Note: the PDK is modified. The flow below ran on ASAP7 with modified .lib files, in which the cells' delays, pin capacitances and power were randomly rescaled. The results are therefore not those of the original ASAP7. The other PDK files (.lef, .gds, wire RC) are unchanged.

==> config.mk <==
export PLATFORM = asap7
export DESIGN_NAME = wb_stage_pipe_flat
export DESIGN_NICKNAME = d
export VERILOG_FILES = /design/src/rtl/wb_stage_pipe_if.sv /design/src/rtl/wb_stage_pipe.sv /design/src/flat_wrapper.sv
export SDC_FILE = /design/constraint.sdc
export NUM_CORES = 1
export LEC_CHECK = 0
export ABC_AREA = 1
export BUFFER_PORTS_ARGS = -buffer_cell BUFx2_ASAP7_75t_R
export CAP_MARGIN = 20
export CORE_ASPECT_RATIO = 2
export CORE_MARGIN = 1.2
export CORE_UTILIZATION = 40
export CORNER = TC
export CTS_CLUSTER_DIAMETER = 10
export DETAILED_ROUTE_END_ITERATION = 6
export SLEW_MARGIN = 5
export SYNTH_ARGS = -nofsm -noshare
export SYNTH_HDL_FRONTEND = slang
export SYNTH_SLANG_ARGS = --single-unit
export TC_NLDM_LIB_FILES = /design/modified/asap7sc7p5t_AO_RVT_TT_nldm_211120.lib /design/modified/asap7sc7p5t_INVBUF_RVT_TT_nldm_220122.lib /design/modified/asap7sc7p5t_OA_RVT_TT_nldm_211120.lib /design/modified/asap7sc7p5t_SIMPLE_RVT_TT_nldm_211120.lib /design/modified/asap7sc7p5t_SEQ_RVT_TT_nldm_220123.lib
export TNS_END_PERCENT = 100
==> constraint.sdc <==
# times in ps, capacitances in fF
create_clock -name clk -period 205 [get_ports clk]
set_input_delay 20.5 -clock clk [delete_from_list [all_inputs] [get_ports clk]]
set_output_delay 20.5 -clock clk [all_outputs]
set_load 2 [all_outputs]
==> src/rtl/wb_stage_pipe_if.sv <==
// Writeback-stage bus: upstream result entry, stall/flush controls and the
// register-file write port.
interface wb_stage_pipe_if #(
  parameter int unsigned WIDTH = 32
);
  logic             in_valid;
  logic             in_ready;
  logic             hold;
  logic             flush;
  logic [WIDTH-1:0] data_in;
  logic [1:0]       addr_lo;
  logic [4:0]       rd;
  logic [5:0]       func;
  logic             we;
  logic [4:0]       rd_out;
  logic [WIDTH-1:0] data_out;
  logic             misalign;

  modport master (
    output in_valid, hold, flush, data_in, addr_lo, rd, func,
    input  in_ready, we, rd_out, data_out, misalign
  );

  modport slave (
    input  in_valid, hold, flush, data_in, addr_lo, rd, func,
    output in_ready, we, rd_out, data_out, misalign
  );
endinterface

==> src/rtl/wb_stage_pipe.sv <==
// Writeback stage: load alignment/extension, DEPTH-deep valid-tracked
// pipeline with hold and flush, x0 write suppression, misaligned-load flag
// and a committed-write counter.
// Func encoding: 0 unknown, 1 LUI, 2 AUIPC, 3 JAL, 4 JALR, 5..10 branches,
// 11 LB, 12 LH, 13 LW, 14 LBU, 15 LHU, 16..18 stores, 19..27 ADDI..SRAI,
// 28..37 ADDr..ANDr, 38..63 unknown.
module wb_stage_pipe #(
  parameter int unsigned WIDTH = 32,
  parameter int unsigned DEPTH = 1,
  parameter int unsigned CNT_W = 32
) (
  input  logic             clk,
  input  logic             rst,
  wb_stage_pipe_if.slave   bus,
  output logic [CNT_W-1:0] wr_count
);

  localparam int unsigned LAST = DEPTH - 1;

  localparam logic [5:0] F_LUI  = 6'd1;
  localparam logic [5:0] F_JALR = 6'd4;
  localparam logic [5:0] F_LB   = 6'd11;
  localparam logic [5:0] F_LH   = 6'd12;
  localparam logic [5:0] F_LW   = 6'd13;
  localparam logic [5:0] F_LBU  = 6'd14;
  localparam logic [5:0] F_LHU  = 6'd15;
  localparam logic [5:0] F_ADDI = 6'd19;
  localparam logic [5:0] F_ANDR = 6'd37;

  logic [7:0]       sel_byte;
  logic [15:0]      sel_half;
  logic [WIDTH-1:0] aligned;
  logic             mis_in;
  logic             accept;
  logic             out_writes;

  logic [DEPTH-1:0] vld;
  logic [DEPTH-1:0] mis;
  logic [WIDTH-1:0] dat [DEPTH];
  logic [4:0]       rdq [DEPTH];
  logic [5:0]       fnq [DEPTH];

  // Select and extend load data, and flag misaligned accesses.
  always_comb begin
    sel_byte = bus.data_in[7:0];
    case (bus.addr_lo)
      2'd1:    sel_byte = bus.data_in[15:8];
      2'd2:    sel_byte = bus.data_in[23:16];
      2'd3:    sel_byte = bus.data_in[31:24];
      default: sel_byte = bus.data_in[7:0];
    endcase
    sel_half = bus.addr_lo[1] ? bus.data_in[31:16] : bus.data_in[15:0];
    aligned  = bus.data_in;
    case (bus.func)
      F_LB:    aligned = {{(WIDTH-8){sel_byte[7]}}, sel_byte};
      F_LBU:   aligned = {{(WIDTH-8){1'b0}}, sel_byte};
      F_LH:    aligned = {{(WIDTH-16){sel_half[15]}}, sel_half};
      F_LHU:   aligned = {{(WIDTH-16){1'b0}}, sel_half};
      default: aligned = bus.data_in;
    endcase
    mis_in = (((bus.func == F_LH) || (bus.func == F_LHU)) && bus.addr_lo[0]) ||
             ((bus.func == F_LW) && (bus.addr_lo != 2'd0));
  end

  assign accept = bus.in_valid && !bus.hold && !bus.flush;

  // Stage shift register; flush clears valid bits even while held.
  always_ff @(posedge clk) begin
    if (rst) begin
      vld <= '0;
      mis <= '0;
      for (int k = 0; k < DEPTH; k++) begin
        dat[k] <= '0;
        rdq[k] <= '0;
        fnq[k] <= '0;
      end
    end else begin
      if (!bus.hold) begin
        vld[0] <= accept;
        if (accept) begin
          dat[0] <= aligned;
          rdq[0] <= bus.rd;
          fnq[0] <= bus.func;
          mis[0] <= mis_in;
        end
        for (int k = 1; k < DEPTH; k++) begin
          vld[k] <= vld[k-1];
          mis[k] <= mis[k-1];
          dat[k] <= dat[k-1];
          rdq[k] <= rdq[k-1];
          fnq[k] <= fnq[k-1];
        end
      end
      if (bus.flush) begin
        vld <= '0;
      end
    end
  end

  // Does the output-stage func write the register file.
  always_comb begin
    out_writes = fnq[LAST] inside {[F_LUI:F_JALR], [F_LB:F_LHU], [F_ADDI:F_ANDR]};
  end

  assign bus.in_ready = !bus.hold;
  assign bus.we       = vld[LAST] && !bus.hold && out_writes && (rdq[LAST] != 5'd0);
  assign bus.rd_out   = rdq[LAST];
  assign bus.data_out = dat[LAST];
  assign bus.misalign = vld[LAST] && mis[LAST];

  // Committed-write counter, wraps naturally.
  always_ff @(posedge clk) begin
    if (rst) begin
      wr_count <= '0;
    end else if (bus.we) begin
      wr_count <= wr_count + CNT_W'(1);
    end
  end

endmodule
==> src/flat_wrapper.sv <==
// flat-port wrapper written by rule: the top's interface ports become plain ports
module wb_stage_pipe_flat 
#(
  parameter int unsigned WIDTH = 32,
  parameter int unsigned DEPTH = 1,
  parameter int unsigned CNT_W = 32
)
  (clk, rst, wr_count, bus_in_valid, bus_hold, bus_flush, bus_data_in, bus_addr_lo, bus_rd, bus_func, bus_in_ready, bus_we, bus_rd_out, bus_data_out, bus_misalign);
  wb_stage_pipe_if #(.WIDTH(WIDTH)) bus_i ();
  input  logic clk;
  input  logic rst;
  output logic [CNT_W-1:0] wr_count;
  input wire logic [$bits(bus_i.in_valid)-1:0] bus_in_valid;
  input wire logic [$bits(bus_i.hold)-1:0] bus_hold;
  input wire logic [$bits(bus_i.flush)-1:0] bus_flush;
  input wire logic [$bits(bus_i.data_in)-1:0] bus_data_in;
  input wire logic [$bits(bus_i.addr_lo)-1:0] bus_addr_lo;
  input wire logic [$bits(bus_i.rd)-1:0] bus_rd;
  input wire logic [$bits(bus_i.func)-1:0] bus_func;
  output wire logic [$bits(bus_i.in_ready)-1:0] bus_in_ready;
  output wire logic [$bits(bus_i.we)-1:0] bus_we;
  output wire logic [$bits(bus_i.rd_out)-1:0] bus_rd_out;
  output wire logic [$bits(bus_i.data_out)-1:0] bus_data_out;
  output wire logic [$bits(bus_i.misalign)-1:0] bus_misalign;
  assign bus_i.in_valid = bus_in_valid;
  assign bus_i.hold = bus_hold;
  assign bus_i.flush = bus_flush;
  assign bus_i.data_in = bus_data_in;
  assign bus_i.addr_lo = bus_addr_lo;
  assign bus_i.rd = bus_rd;
  assign bus_i.func = bus_func;
  assign bus_in_ready = bus_i.in_ready;
  assign bus_we = bus_i.we;
  assign bus_rd_out = bus_i.rd_out;
  assign bus_data_out = bus_i.data_out;
  assign bus_misalign = bus_i.misalign;
  wb_stage_pipe #(.WIDTH(WIDTH), .DEPTH(DEPTH), .CNT_W(CNT_W)) u_core (.clk(clk), .rst(rst), .bus(bus_i), .wr_count(wr_count));
endmodule
==> asap7_excerpts/config.mk <==
# From asap7/config.mk (excerpt)
# A value set with ?= is a default, which the design's own settings replace.
export DONT_USE_CELLS          = *x1p*_ASAP7* *xp*_ASAP7*
export DONT_USE_CELLS          += SDF* ICG*
export PLACE_DENSITY ?= 0.60
export MIN_ROUTING_LAYER       ?= M2
export MIN_CLK_ROUTING_LAYER   ?= M4
export MAX_ROUTING_LAYER       ?= M7
==> asap7_excerpts/tech.lef <==
# From asap7/lef/asap7_tech_1x_201209.lef (excerpt)
LAYER M1
  TYPE ROUTING ;
  DIRECTION VERTICAL ;
  PITCH 0.036 ;
  WIDTH 0.018 ;
END M1
LAYER M2
  TYPE ROUTING ;
  DIRECTION HORIZONTAL ;
  WIDTH 0.018 ;
  PITCH 0.045 0.036 ;
END M2
LAYER M3
  TYPE ROUTING ;
  DIRECTION VERTICAL ;
  PITCH 0.036 ;
  WIDTH 0.018 ;
END M3
LAYER M4
  TYPE ROUTING ;
  DIRECTION HORIZONTAL ;
  PITCH 0.048 ;
  WIDTH 0.024 ;
END M4
LAYER M5
  TYPE ROUTING ;
  DIRECTION VERTICAL ;
  PITCH 0.048 ;
  WIDTH 0.024 ;
END M5
LAYER M6
  TYPE ROUTING ;
  DIRECTION HORIZONTAL ;
  PITCH 0.064 ;
  WIDTH 0.032 ;
END M6
LAYER M7
  TYPE ROUTING ;
  DIRECTION VERTICAL ;
  PITCH 0.064 ;
  WIDTH 0.032 ;
  TYPE ROUTING ;
  DIRECTION VERTICAL ;
END M7
# From asap7/lef/asap7sc7p5t_28_R_1x_220121a.lef (excerpt)
SITE asap7sc7p5t
  CLASS CORE ;
  SIZE 0.054 BY 0.270 ;
END asap7sc7p5t
==> asap7_excerpts/setRC.tcl <==
# From asap7/setRC.tcl (excerpt)
# kohm/um and fF/um, for estimates until the routed wires are extracted.
set_layer_rc -layer M2 -resistance 4.62311E-02 -capacitance 1.84542E-01
set_layer_rc -layer M3 -resistance 3.63251E-02 -capacitance 1.53955E-01
set_layer_rc -layer M4 -resistance 2.03083E-02 -capacitance 1.89434E-01
set_layer_rc -layer M5 -resistance 1.93005E-02 -capacitance 1.71593E-01
set_layer_rc -layer M6 -resistance 1.18619E-02 -capacitance 1.76146E-01
set_layer_rc -layer M7 -resistance 1.25311E-02 -capacitance 1.47030E-01
set_wire_rc -signal -resistance 3.23151E-02 -capacitance 1.73323E-01
set_wire_rc -clock -resistance 5.13971E-02 -capacitance 1.44549E-01
==> asap7_excerpts/modified/cells.lib <==
/* modified .lib: these are not the original PDK's values */
/* An excerpt, not the whole library; the values are the modified ones that the flow read. Cells:
   for some kinds of gate, the type with the most total area after synthesis (run 1). It also covers
   part of the worst setup path after layout (run 1). Delay tables are given for some arcs of that
   path, cut to the rows and columns near its slews and loads. Further tables are examples, with
   their first few index points only. All files have the units and conditions of the first. Other
   cells, attributes and tables are omitted. */
/* /design/modified/asap7sc7p5t_AO_RVT_TT_nldm_211120.lib (modified) */
library (asap7sc7p5t_AO_RVT_TT_nldm_211120) {
  delay_model : table_lookup;
  capacitive_load_unit (1,ff);
  leakage_power_unit : "1pW";
  time_unit : "1ps";
  voltage_unit : "1V";
  nom_voltage : 0.7;
  lu_table_template (delay_template_7x7_x1) {
    variable_1 : input_net_transition;
    variable_2 : total_output_net_capacitance;
  }
  cell (AOI21x1_ASAP7_75t_R) {
    area : 0.11664;
    leakage_power () {
      value : 50.7836;
    }
    pin (Y) {
      direction : output;
      function : "(!A1 * !B) + (!A2 * !B)";
      timing () {
        related_pin : "A2";
        timing_sense : negative_unate;
        timing_type : combinational;
        cell_rise (delay_template_7x7_x1) {
          index_1 ("5, 10");
          index_2 ("1.44, 2.88");
          values ( \
            "10.8585, 15.5078", \
            "12.0256, 16.6803" \
          );
        }
      }
    }
    pin (A1) {
      direction : input;
      capacitance : 0.901141;
    }
    pin (A2) {
      direction : input;
      capacitance : 0.780264;
    }
    pin (B) {
      direction : input;
      capacitance : 0.91884;
    }
  }
}
/* /design/modified/asap7sc7p5t_INVBUF_RVT_TT_nldm_220122.lib (modified) */
library (asap7sc7p5t_INVBUF_RVT_TT_nldm_211120) {
  lu_table_template (delay_template_7x7_x1) {
    variable_1 : input_net_transition;
    variable_2 : total_output_net_capacitance;
  }
  power_lut_template (power_template_7x7_x1) {
    variable_1 : input_transition_time;
    variable_2 : total_output_net_capacitance;
  }
  cell (BUFx2_ASAP7_75t_R) {
    area : 0.0729;
    leakage_power () {
      value : 70.9415;
    }
    pin (Y) {
      direction : output;
      function : "A";
    }
    pin (A) {
      direction : input;
      capacitance : 0.630449;
    }
  }
  cell (BUFx6f_ASAP7_75t_R) {
    area : 0.1458;
    pin (Y) {
      direction : output;
      function : "A";
      timing () {
        related_pin : "A";
        timing_sense : positive_unate;
        timing_type : combinational;
        cell_rise (delay_template_7x7_x1) {
          index_1 ("5, 10, 20, 40");
          index_2 ("2.88, 5.76");
          values ( \
            "10.7229, 12.4906", \
            "11.9865, 13.7506", \
            "14.3996, 16.1565", \
            "18.0385, 19.8492" \
          );
        }
      }
    }
    pin (A) {
      direction : input;
      capacitance : 1.41939;
    }
  }
  cell (INVx1_ASAP7_75t_R) {
    area : 0.04374;
    leakage_power () {
      value : 17.9056;
    }
    pin (Y) {
      direction : output;
      function : "!A";
      timing () {
        related_pin : "A";
        timing_sense : negative_unate;
        timing_type : combinational;
        cell_fall (delay_template_7x7_x1) {
          index_1 ("10, 20, 40, 80");
          index_2 ("0.72, 1.44");
          values ( \
            "5.01346, 6.60374", \
            "6.56897, 8.6933", \
            "8.62485, 11.5847", \
            "11.2824, 15.4166" \
          );
        }
      }
      internal_power () {
        related_pin : "A";
        rise_power (power_template_7x7_x1) {
          index_1 ("5, 10");
          index_2 ("0.72, 1.44");
          values ( \
            "0.0875347, 0.089825", \
            "0.0836906, 0.0858514" \
          );
        }
      }
    }
    pin (A) {
      direction : input;
      capacitance : 0.576533;
    }
  }
}
/* /design/modified/asap7sc7p5t_OA_RVT_TT_nldm_211120.lib (modified) */
library (asap7sc7p5t_OA_RVT_TT_nldm_211120) {
  lu_table_template (delay_template_7x7_x1) {
    variable_1 : input_net_transition;
    variable_2 : total_output_net_capacitance;
  }
  cell (OAI21x1_ASAP7_75t_R) {
    area : 0.11664;
    leakage_power () {
      value : 77.0468;
    }
    pin (Y) {
      direction : output;
      function : "(!A1 * !A2) + (!B)";
      timing () {
        related_pin : "A1";
        timing_sense : negative_unate;
        timing_type : combinational;
        cell_rise (delay_template_7x7_x1) {
          index_1 ("5, 10, 20");
          index_2 ("0.72, 1.44, 2.88");
          values ( \
            "10.3316, 13.1814, 18.8372", \
            "11.8486, 14.727, 20.4185", \
            "14.9952, 18.023, 23.7343" \
          );
        }
      }
    }
    pin (A1) {
      direction : input;
      capacitance : 1.05678;
    }
    pin (A2) {
      direction : input;
      capacitance : 0.904872;
    }
    pin (B) {
      direction : input;
      capacitance : 1.18816;
    }
  }
}
/* /design/modified/asap7sc7p5t_SIMPLE_RVT_TT_nldm_211120.lib (modified) */
library (asap7sc7p5t_SIMPLE_RVT_TT_nldm_211120) {
  lu_table_template (delay_template_7x7_x1) {
    variable_1 : input_net_transition;
    variable_2 : total_output_net_capacitance;
  }
  power_lut_template (power_template_7x7_x1) {
    variable_1 : input_transition_time;
    variable_2 : total_output_net_capacitance;
  }
  cell (AND2x2_ASAP7_75t_R) {
    area : 0.08748;
    leakage_power () {
      value : 100.357;
    }
    pin (Y) {
      direction : output;
      function : "(A * B)";
      timing () {
        related_pin : "A";
        timing_sense : positive_unate;
        timing_type : combinational;
        cell_rise (delay_template_7x7_x1) {
          index_1 ("5, 10, 20");
          index_2 ("1.44, 2.88");
          values ( \
            "14.9124, 17.6622", \
            "15.842, 18.5835", \
            "17.6136, 20.3504" \
          );
        }
      }
    }
    pin (A) {
      direction : input;
      capacitance : 0.473659;
    }
    pin (B) {
      direction : input;
      capacitance : 0.515796;
    }
  }
  cell (NAND2x1_ASAP7_75t_R) {
    area : 0.08748;
    leakage_power () {
      value : 34.6695;
    }
    pin (Y) {
      direction : output;
      function : "(!A) + (!B)";
      timing () {
        related_pin : "B";
        timing_sense : negative_unate;
        timing_type : combinational;
        cell_rise (delay_template_7x7_x1) {
          index_1 ("5, 10");
          index_2 ("0.72, 1.44");
          values ( \
            "6.06168, 8.26747", \
            "7.31664, 9.48139" \
          );
        }
      }
      internal_power () {
        related_pin : "B";
        rise_power (power_template_7x7_x1) {
          index_1 ("5, 10");
          index_2 ("0.72, 1.44");
          values ( \
            "0.188078, 0.19556", \
            "0.180679, 0.186541" \
          );
        }
      }
    }
    pin (A) {
      direction : input;
      capacitance : 0.792146;
    }
    pin (B) {
      direction : input;
      capacitance : 0.792265;
    }
  }
  cell (NOR2x1_ASAP7_75t_R) {
    area : 0.08748;
    leakage_power () {
      value : 32.8251;
    }
    pin (Y) {
      direction : output;
      function : "(!A * !B)";
      timing () {
        related_pin : "A";
        timing_sense : negative_unate;
        timing_type : combinational;
        cell_rise (delay_template_7x7_x1) {
          index_1 ("5, 10");
          index_2 ("0.72, 1.44");
          values ( \
            "8.07165, 10.5117", \
            "9.37932, 11.8386" \
          );
        }
      }
    }
    pin (A) {
      direction : input;
      capacitance : 1.13154;
    }
    pin (B) {
      direction : input;
      capacitance : 1.14941;
    }
  }
  cell (OR2x2_ASAP7_75t_R) {
    area : 0.08748;
    leakage_power () {
      value : 111.138;
    }
    pin (Y) {
      direction : output;
      function : "(A) + (B)";
      timing () {
        related_pin : "A";
        timing_sense : positive_unate;
        timing_type : combinational;
        cell_rise (delay_template_7x7_x1) {
          index_1 ("5, 10");
          index_2 ("1.44, 2.88, 5.76");
          values ( \
            "15.6997, 18.5624, 23.6835", \
            "17.1966, 20.0729, 25.1963" \
          );
        }
      }
    }
    pin (A) {
      direction : input;
      capacitance : 0.420575;
    }
    pin (B) {
      direction : input;
      capacitance : 0.432234;
    }
  }
  cell (XOR2x2_ASAP7_75t_R) {
    area : 0.16038;
    leakage_power () {
      value : 95.718;
    }
    pin (Y) {
      direction : output;
      function : "(A * !B) + (!A * B)";
      timing () {
        related_pin : "A";
        timing_sense : positive_unate;
        timing_type : combinational;
        when : "!B";
        cell_rise (delay_template_7x7_x1) {
          index_1 ("5, 10");
          index_2 ("1.44, 2.88");
          values ( \
            "17.6939, 20.6948", \
            "18.6205, 21.6193" \
          );
        }
      }
    }
    pin (A) {
      direction : input;
      capacitance : 0.745878;
    }
    pin (B) {
      direction : input;
      capacitance : 0.787345;
    }
  }
}
/* /design/modified/asap7sc7p5t_SEQ_RVT_TT_nldm_220123.lib (modified) */
library (asap7sc7p5t_SEQ_RVT_TT_nldm_220123) {
  lu_table_template (delay_template_7x7) {
    variable_1 : input_net_transition;
    variable_2 : total_output_net_capacitance;
  }
  power_lut_template (passive_power_template_7x1) {
    variable_1 : input_transition_time;
  }
  cell (DFFHQNx1_ASAP7_75t_R) {
    area : 0.2916;
    leakage_power () {
      value : 82.7053;
    }
    pin (QN) {
      direction : output;
      function : "IQN";
      timing () {
        related_pin : "CLK";
        timing_sense : non_unate;
        timing_type : rising_edge;
        cell_fall (delay_template_7x7) {
          index_1 ("10, 20, 40");
          index_2 ("1.44, 2.88");
          values ( \
            "43.9879, 50.9738", \
            "46.7371, 53.7216", \
            "51.4659, 58.449" \
          );
        }
      }
    }
    pin (CLK) {
      direction : input;
      capacitance : 0.460494;
      internal_power () {
        when : "(!D * !QN)";
        fall_power (passive_power_template_7x1) {
          index_1 ("5, 10, 20");
          values ( \
            "0.390209, 0.387875, 0.383864" \
          );
        }
      }
    }
    pin (D) {
      direction : input;
      capacitance : 0.542057;
    }
    ff (IQN,IQNN) {
      clocked_on : "CLK";
      next_state : "!D";
    }
  }
}
(results with the modified .lib)
Cells and area after synthesis (run 1), for the excerpt's cell types
{"cell": "NAND2x1", "count": 277, "area_um2": 24.232}
{"cell": "DFFHQNx1", "count": 77, "area_um2": 22.453}
{"cell": "INVx1", "count": 130, "area_um2": 5.686}
{"cell": "NOR2x1", "count": 46, "area_um2": 4.024}
{"cell": "AOI21x1", "count": 34, "area_um2": 3.966}
{"cell": "XOR2x2", "count": 15, "area_um2": 2.406}
{"cell": "BUFx2", "count": 25, "area_um2": 1.822}
{"cell": "OAI21x1", "count": 14, "area_um2": 1.633}
{"cell": "AND2x2", "count": 17, "area_um2": 1.487}
{"cell": "OR2x2", "count": 6, "area_um2": 0.525}
{"cell": "BUFx6f", "count": 1, "area_um2": 0.146}
{"cell": "other types (16)", "count": 104, "area_um2": 12.787}
{"cell": "total", "count": 746, "area_um2": 81.167}

Worst setup path after layout (run 1), arc by arc
With extracted wires. A load is pins plus wire; the timer also models wire resistance, so a delay can differ from the table's value at that load.
{"block": "layout_launch", "path_type": "flip-flop to output port", "launch_clock_arrival_ps": 48.4}
{"cell": "DFFHQNx1", "pins": "CLK to QN", "edge_in_out": "rise to fall", "input_wire_delay_ps": 0.0, "input_slew_ps": 19.1, "output_load_fF": 2.24, "cell_delay_ps": 50.3, "out_arrival_ps": 98.7}
{"cell": "NAND2x1", "pins": "A to Y", "edge_in_out": "fall to rise", "input_wire_delay_ps": 0.1, "input_slew_ps": 26.2, "output_load_fF": 2.21, "cell_delay_ps": 17.3, "out_arrival_ps": 116.1}
{"cell": "INVx1", "pins": "A to Y", "edge_in_out": "rise to fall", "input_wire_delay_ps": 0.1, "input_slew_ps": 20.8, "output_load_fF": 0.82, "cell_delay_ps": 6.9, "out_arrival_ps": 123.2}
{"cell": "NAND2x1", "pins": "B to Y", "edge_in_out": "fall to rise", "input_wire_delay_ps": 0.1, "input_slew_ps": 7.2, "output_load_fF": 0.88, "cell_delay_ps": 7.1, "out_arrival_ps": 130.3}
{"cell": "NAND2x1", "pins": "A to Y", "edge_in_out": "rise to fall", "input_wire_delay_ps": 0.0, "input_slew_ps": 10.9, "output_load_fF": 0.89, "cell_delay_ps": 6.8, "out_arrival_ps": 137.1}
{"cell": "NAND2x1", "pins": "B to Y", "edge_in_out": "fall to rise", "input_wire_delay_ps": 0.1, "input_slew_ps": 7.2, "output_load_fF": 0.83, "cell_delay_ps": 6.9, "out_arrival_ps": 144.1}
{"cell": "NAND2x1", "pins": "B to Y", "edge_in_out": "rise to fall", "input_wire_delay_ps": 0.1, "input_slew_ps": 10.4, "output_load_fF": 0.86, "cell_delay_ps": 6.2, "out_arrival_ps": 150.4}
{"cell": "AOI21x1", "pins": "A2 to Y", "edge_in_out": "fall to rise", "input_wire_delay_ps": 0.1, "input_slew_ps": 7.5, "output_load_fF": 2.31, "cell_delay_ps": 14.2, "out_arrival_ps": 164.6}
{"cell": "BUFx6f", "pins": "A to Y", "edge_in_out": "rise to rise", "input_wire_delay_ps": 0.2, "input_slew_ps": 22.9, "output_load_fF": 4.13, "cell_delay_ps": 15.3, "out_arrival_ps": 180.1}
{"cell": "BUFx6f", "pins": "A to Y", "edge_in_out": "rise to rise", "input_wire_delay_ps": 1.4, "input_slew_ps": 9.3, "output_load_fF": 2.26, "cell_delay_ps": 11.3, "out_arrival_ps": 192.9}
{"block": "layout_path_end", "t_arrival_ps": 193.2, "required_ps": 184.5, "setup_slack_ps": -8.7}

(results with the modified .lib)
==> results.sh, run 1 <==
export IMPL_status="complete, but fails checks"
export IMPL_violations="setup timing"
export IMPL_setup_viol=1
export IMPL_ios=122
export IMPL_layout_drive_gt1_share_pct=30.0
export IMPL_wl_m3_um=828
export IMPL_die_h_um=22.5
export IMPL_start_util_pct=40.7
export IMPL_fp_row_count=74
export IMPL_fin_total_pwr_uw=762
export IMPL_clk_pin_slew_ps=19
export IMPL_slew_viol_final=0
export IMPL_worstSetupPathType="flip-flop to output pin"
export IMPL_netlist_area_leader_share_pct=29.9
export IMPL_final_cells=1094
export IMPL_ys_types=27
export IMPL_tns_ps=-8.74
export IMPL_synth_warnings=1
export IMPL_grt_start_max_net_pins=25
export IMPL_start_kind="flip-flop"
export IMPL_drt_iter0_markers=97
export IMPL_antenna_cells=0
export IMPL_nets=991
export IMPL_synth_main_ff_cell="DFFHQNx1"
export IMPL_h_tree_depth=3
export IMPL_clock_sinks=77
export IMPL_drc=0
export IMPL_min_period_over_period_pct=104
export IMPL_wl_per_cell_um=1.64
export IMPL_wl_um=1790
export IMPL_worstMarginPinSlew_ps=71.2
export IMPL_layout_area_overhead_vs_synth_pct=25.3
export IMPL_top_layer="M5"
export IMPL_avgSynthCellArea_um2=0.109
export IMPL_gr_total_overflow=0
export IMPL_setup_ws_ps=-8.74
export IMPL_drt_pass1_iterations=3
export IMPL_max_slew_margin_rel_pct=77.7
export IMPL_cts_root_buf="BUFx4"
export IMPL_port_buffers=121
export IMPL_syn_cell_area_um2=81.2
export IMPL_place_ws_ps=9.88
export IMPL_seq_area_frac_synth_pct=27.7
export IMPL_core_um2=200
export IMPL_worstPathArrival_ps=193
export IMPL_gp_congestion=0.569
export IMPL_rsz0062_at_grt="yes"
export IMPL_crit_fanout=3
export IMPL_die_width_um=12.5
export IMPL_synth_seq_cells=77
export IMPL_max_freq_mhz=4680
export IMPL_m4_length_um=172
export IMPL_ant_nets=0
export IMPL_synth_nets=796
export IMPL_avgViaCountPerCell=5.76
export IMPL_required_ps=185
export IMPL_syn_inst=746
export IMPL_grt_pass1_wl_um=2890
export IMPL_dieArea_um2=281
export IMPL_track_usage_pct=8.01
export IMPL_min_period_ps=214
export IMPL_rrSetupSlack_ps=1
export IMPL_insertion_delay_ps=49
export IMPL_ys_top_cells_by_area="NAND2x1, DFFHQNx1, INVx1"
export IMPL_grt_pass1_vias=6074
export IMPL_worst_setup_path_end_kind="output pin"
export IMPL_finalHoldViolCount=0
export IMPL_numCtsBuffers=9
export IMPL_maxCapViolCount=0
export IMPL_skew_ps=3.41
export IMPL_cts_tree="done"
export IMPL_numPlacedInstances=1016
export IMPL_clk_path_buf_depth=2
export IMPL_ir_drop_v=0.00305
export IMPL_synth_async_reset_ratio_pct=0
export IMPL_post_dp_hpwl_um=1380
export IMPL_p_leak_uw=0.0393
export IMPL_vias=6302
export IMPL_wl_m2_um=740
export IMPL_fin_util_pct=51.0
export IMPL_min_path_type="primary input to flip-flop"
export IMPL_p_per_area_mw_per_mm2=7490
export IMPL_yosys_area_top_type="NAND2x1"
==> area by class of cell <==
class / count / area [µm²]
clock buffer: 12 / 1.59
inverter: 132 / 5.85
timing repair buffer: 211 / 16.3
fill: 1128 / 97.9
sequential: 77 / 22.5
clock inverter: 4 / 0.306
multi-input combinational: 510 / 50.9
tap: 148 / 4.32
==> metrics by stage <==
stage	area (µm²)	hold slack (ps)
2_1_floorplan	81.2	15.8
3_3_place_gp	94.9	28.7
3_5_place_dp	94.9	29.1
4_1_cts	101	0.196
5_1_grt	102	1.57
6_report	102	4.40
==> placed cells by master, fill, tap and decap left out, types with 2 or more instances in the layout <==
cell / Yosys / routed
NAND2x2: 2 / 3
AO21x1: 18 / 18
NOR2x2: 1 / 2
INVx1: 130 / 129
BUFx3: 1 / 28
BUFx8: 0 / 2
OAI21x1: 14 / 14
OR2x2: 6 / 6
BUFx4: 0 / 9
OA21x2: 11 / 11
DFFHQNx1: 77 / 77
AOI221x1: 2 / 2
AOI21x1: 34 / 34
NAND2x1: 277 / 276
NOR2x1: 46 / 45
AND2x2: 17 / 17
OR3x1: 6 / 6
INVx3: 0 / 3
AOI22x1: 11 / 11
INVx2: 1 / 2
AND4x1: 3 / 3
XOR2x2: 15 / 15
INVx4: 1 / 2
BUFx6f: 1 / 6
AO22x1: 12 / 12
NAND3x1: 26 / 26
BUFx2: 25 / 176
AND3x1: 7 / 7
==> flip-flops by register name (all words and copies together), names as in the netlist <==
register and flops:
u_core.rdq 5, u_core.wr_count 32, u_core.fnq 6, u_core.mis 1
u_core.vld 1, u_core.dat 32
==> Yosys cell counts (7+ instances only) <==
cell,number
AND3x1,7
OAI21x1,14
AND2x2,17
AOI22x1,11
XOR2x2,15
DFFHQNx1,77
BUFx2,25
NOR2x1,46
AOI21x1,34
INVx1,130
NAND3x1,26
AO21x1,18
NAND2x1,277
AO22x1,12
OA21x2,11
==> worst max-delay path: stages, from the launching register on <==
cell      delay [ps]
DFFHQNx1          50
NAND2x1           17
INVx1              7
NAND2x1            7
NAND2x1            7
NAND2x1            7
NAND2x1            6
AOI21x1           14
BUFx6f            15
BUFx6f            11
==> routing by layer <==
metal	track usage, %	vias up
M7	0	-
M6	0	0
M5	2.21	0
M4	3.45	54
M3	15.3	281
M2	18.3	3316
M1	-	2651
==> logic make-up after synthesis <==
logic type             after synthesis  share of synthesized area (%)
AND/OR/NAND/NOR                    392                           44.9
XOR/XNOR                            15                           2.96
AO/OA/AOI/OAI                      103                           14.8
flip-flops                          77                           27.7
buffers and inverters              159                           9.72
==> power by group <==
part / switching [µW] / internal [µW] / total (µW) / leakage (µW)
registers: 3.34 / 310 / 314 / 0.00610
logic: 87.1 / 71.7 / 159 / 0.0320
clock network: 170 / 119 / 289 / 0.00119
total: 261 / 501 / 762 / 0.0393
==> final timing paths <==
check                startpoint                 end  depth (start not counted)
min                 bus_func[0]    u_core.fnq[0][0]                          3
min reg2reg  u_core.wr_count[3]  u_core.wr_count[3]                          1
max reg2reg    u_core.fnq[0][3]  u_core.wr_count[6]                         12
max            u_core.fnq[0][3]              bus_we                          9
==> what timing repair did <==
action | CTS | global route
endpoints found under the hold margin | 44 | 1
pin swaps | 3 | 2
gates resized for setup | 5 | 5
gates cloned | 1 | 0
hold buffers | 55 | 1
setup buffers | 3 | 2
endpoints found under the setup margin | 1 | 26
Power figures use the tool's default switching activity.
==> run 2, diff against run 1 <==
--- a/config.mk
+++ b/config.mk
@@ -5,11 +5,11 @@
 export SDC_FILE = /design/constraint.sdc
 export NUM_CORES = 1
 export LEC_CHECK = 0
-export ABC_AREA = 1
+export ABC_AREA = 0
 export BUFFER_PORTS_ARGS = -buffer_cell BUFx2_ASAP7_75t_R
 export CAP_MARGIN = 20
 export CORE_ASPECT_RATIO = 2
-export CORE_MARGIN = 1.2
+export CORE_MARGIN = 1
 export CORE_UTILIZATION = 40
 export CORNER = TC
 export CTS_CLUSTER_DIAMETER = 10
(results with the modified .lib)
==> results.sh, run 2 <==
export IMPL_nets=758
export IMPL_die_h_um=19.4
export IMPL_synth_nets=549
export IMPL_ir_drop_v=0.00263
export IMPL_clk_pin_slew_ps=18
export IMPL_wl_um=1530
export IMPL_ys_types=32
export IMPL_die_width_um=10.7
export IMPL_synth_main_ff_cell="DFFHQNx1"
export IMPL_min_period_ps=235
export IMPL_violations="setup timing"
export IMPL_drc=0
export IMPL_max_slew_margin_rel_pct=79.5
export IMPL_setup_viol=33
export IMPL_p_leak_uw=0.0419
export IMPL_worst_setup_path_end_kind="output pin"
export IMPL_drt_pass1_iterations=4
export IMPL_worstSetupPathType="flip-flop to output pin"
export IMPL_avgViaCountPerCell=6.34
export IMPL_core_um2=149
export IMPL_setup_ws_ps=-30.2
export IMPL_cts_root_buf="BUFx4"
export IMPL_track_usage_pct=9.02
export IMPL_layout_area_overhead_vs_synth_pct=37.4
export IMPL_multi_input_area_um2=31.1
export IMPL_p_per_area_mw_per_mm2=8230
export IMPL_synth_async_reset_ratio_pct=0
export IMPL_netlist_area_leader_share_pct=37.2
export IMPL_clk_path_buf_depth=2
export IMPL_cts_tree="done"
export IMPL_synth_most_common_cell="INVx1"
export IMPL_crit_fanout=3
export IMPL_post_dp_hpwl_um=1110
export IMPL_layout_commonest_cell="BUFx2"
export IMPL_min_period_over_period_pct=115
export IMPL_drt_iter0_markers=118
export IMPL_start_kind="flip-flop"
export IMPL_gp_congestion=0.564
export IMPL_fillers=889
export IMPL_port_buffers=121
export IMPL_layout_common_cells="BUFx2, INVx1, DFFHQNx1"
export IMPL_worstPathArrival_ps=215
export IMPL_grt_pass1_wl_um=2370
export IMPL_largestRegisters="u_core.dat x32, u_core.wr_count x32, u_core.fnq x6"
export IMPL_synth_seq_cells=77
export IMPL_grt_start_max_net_pins=50
export IMPL_syn_cell_area_um2=60.3
export IMPL_synthTopCellsByCount="INVx1, DFFHQNx1, AO21x1, AO22x1, BUFx2"
export IMPL_fp_row_count=64
export IMPL_skew_ps=3.22
export IMPL_maxCapViolCount=0
export IMPL_numCtsBuffers=9
export IMPL_insertion_delay_ps=47
export IMPL_clock_sinks=77
export IMPL_layout_drive_gt1_share_pct=43.6
export IMPL_gr_total_overflow=0
export IMPL_avgSynthCellArea_um2=0.121
export IMPL_h_tree_depth=3
export IMPL_seq_area_frac_synth_pct=37.2
export IMPL_ant_nets=0
export IMPL_status="complete, but fails checks"
export IMPL_regArea_um2=22.5
export IMPL_finalHoldViolCount=0
export IMPL_syn_inst=499
export IMPL_required_ps=185
export IMPL_slew_viol_final=0
export IMPL_ios=122
export IMPL_max_freq_mhz=4250
export IMPL_rsz0062_at_grt="yes"
export IMPL_ys_top_cells_by_area="DFFHQNx1, AO22x1, INVx1"
export IMPL_yosys_area_top_type="DFFHQNx1"
export IMPL_vias=5329
export IMPL_fin_total_pwr_uw=682
export IMPL_start_util_pct=40.4
export IMPL_wl_per_cell_um=1.82
export IMPL_antenna_cells=0
export IMPL_grt_pass1_vias=4933
export IMPL_synth_warnings=1
export IMPL_worstMarginPinSlew_ps=65.5
export IMPL_dieArea_um2=207
export IMPL_tns_ps=-589
export IMPL_min_path_type="primary input to flip-flop"
run 2: cell types whose count changed after synthesis, moves of 20 or more:
cell,delta
AO22x1,+23
AOI21x1,-27
INVx1,-32
NAND2x1,-263
NAND3x1,-26
NOR2x1,-32
OR3x1,+20
OR4x1,+25
run 2: power breakdown:
| group | switching (µW) | internal, µW | total (µW) |
|---|---|---|---|
| Sequential | 2.98 | 311 | 314 |
| Clock | 164 | 92.2 | 256 |
| Combinational | 53.7 | 58.8 | 112 |
| Total | 221 | 462 | 682 |
run 2: final cells by class:
| type | instances | area share (%) |
|---|---|---|
| sequential | 77 | 27.1 |
| inverter | 98 | 5.17 |
| tap | 128 | 4.50 |
| clock inverter | 5 | 0.475 |
| clock buffer | 11 | 1.49 |
| timing repair buffer | 233 | 23.8 |
| multi-input combinational | 289 | 37.5 |
run 2: timing repair:
action / CTS / global route
gates cloned: 2 / 0
endpoints found under the hold margin: 19 / 0
resized for setup: 22 / 3
pin swaps: 23 / 9
endpoints found under the setup margin: 32 / 33
hold buffers: 25 / 0
setup buffers: 17 / 5
run 2: worst paths after layout:
path	start	to	slack, ps	depth (start not counted)
setup / recovery	u_core.fnq[0][3]	bus_we	-30	8
hold / removal	bus_func[4]	u_core.fnq[0][4]	3	3
setup reg to reg	u_core.wr_count[9]	u_core.wr_count[31]	-29	6
hold reg to reg	u_core.dat[0][26]	u_core.dat[0][26]	51	2
run 2: logic make-up (layout without fill, tap and decap cells):
kind of cell	after synthesis	after routing	synth area share [%]
xor+xnor	4	4	1.06
flops	77	77	37.2
buf+inv	133	347	11.5
simple gates	130	130	20.3
compound gates	154	154	29.8
fa+ha+maj	1	1	0.217
run 2: worst max-delay path, cell delays in order, from the launching register on:
cell      delay, ps
DFFHQNx1         49
BUFx3            15
MAJx2            16
INVx1             4
AO32x1           28
OAI21x1          18
INVx1            11
BUFx6f           14
BUFx6f           12
run 2: routing by layer:
| metal | wire length, µm | global-route usage, % | vias up |
|---|---|---|---|
| M1 | - | - | 2166 |
| M2 | 609 | 20.9 | 2818 |
| M3 | 717 | 17.1 | 282 |
| M4 | 134 | 2.92 | 63 |
| M5 | 66 | 3.28 | 0 |
| M6 | 0 | 0 | 0 |
| M7 | 0 | 0 | - |
run 2: metrics by stage:
step           cell area [µm²]  setup slack [ps]  utilization [%]  std cells  hold WS [ps]
2_1_floorplan             60.6             -57.0                -        499          24.5
3_5_place_dp              76.4             -31.7             51.2        777          37.9
5_1_grt                   82.9             -37.9             55.5        841        0.0345
6_report                  82.9             -30.2             55.5        841          2.55
4_1_cts                   82.2             -30.6             55.1        836         0.941
3_3_place_gp              76.4             -30.6             51.2        777          37.9
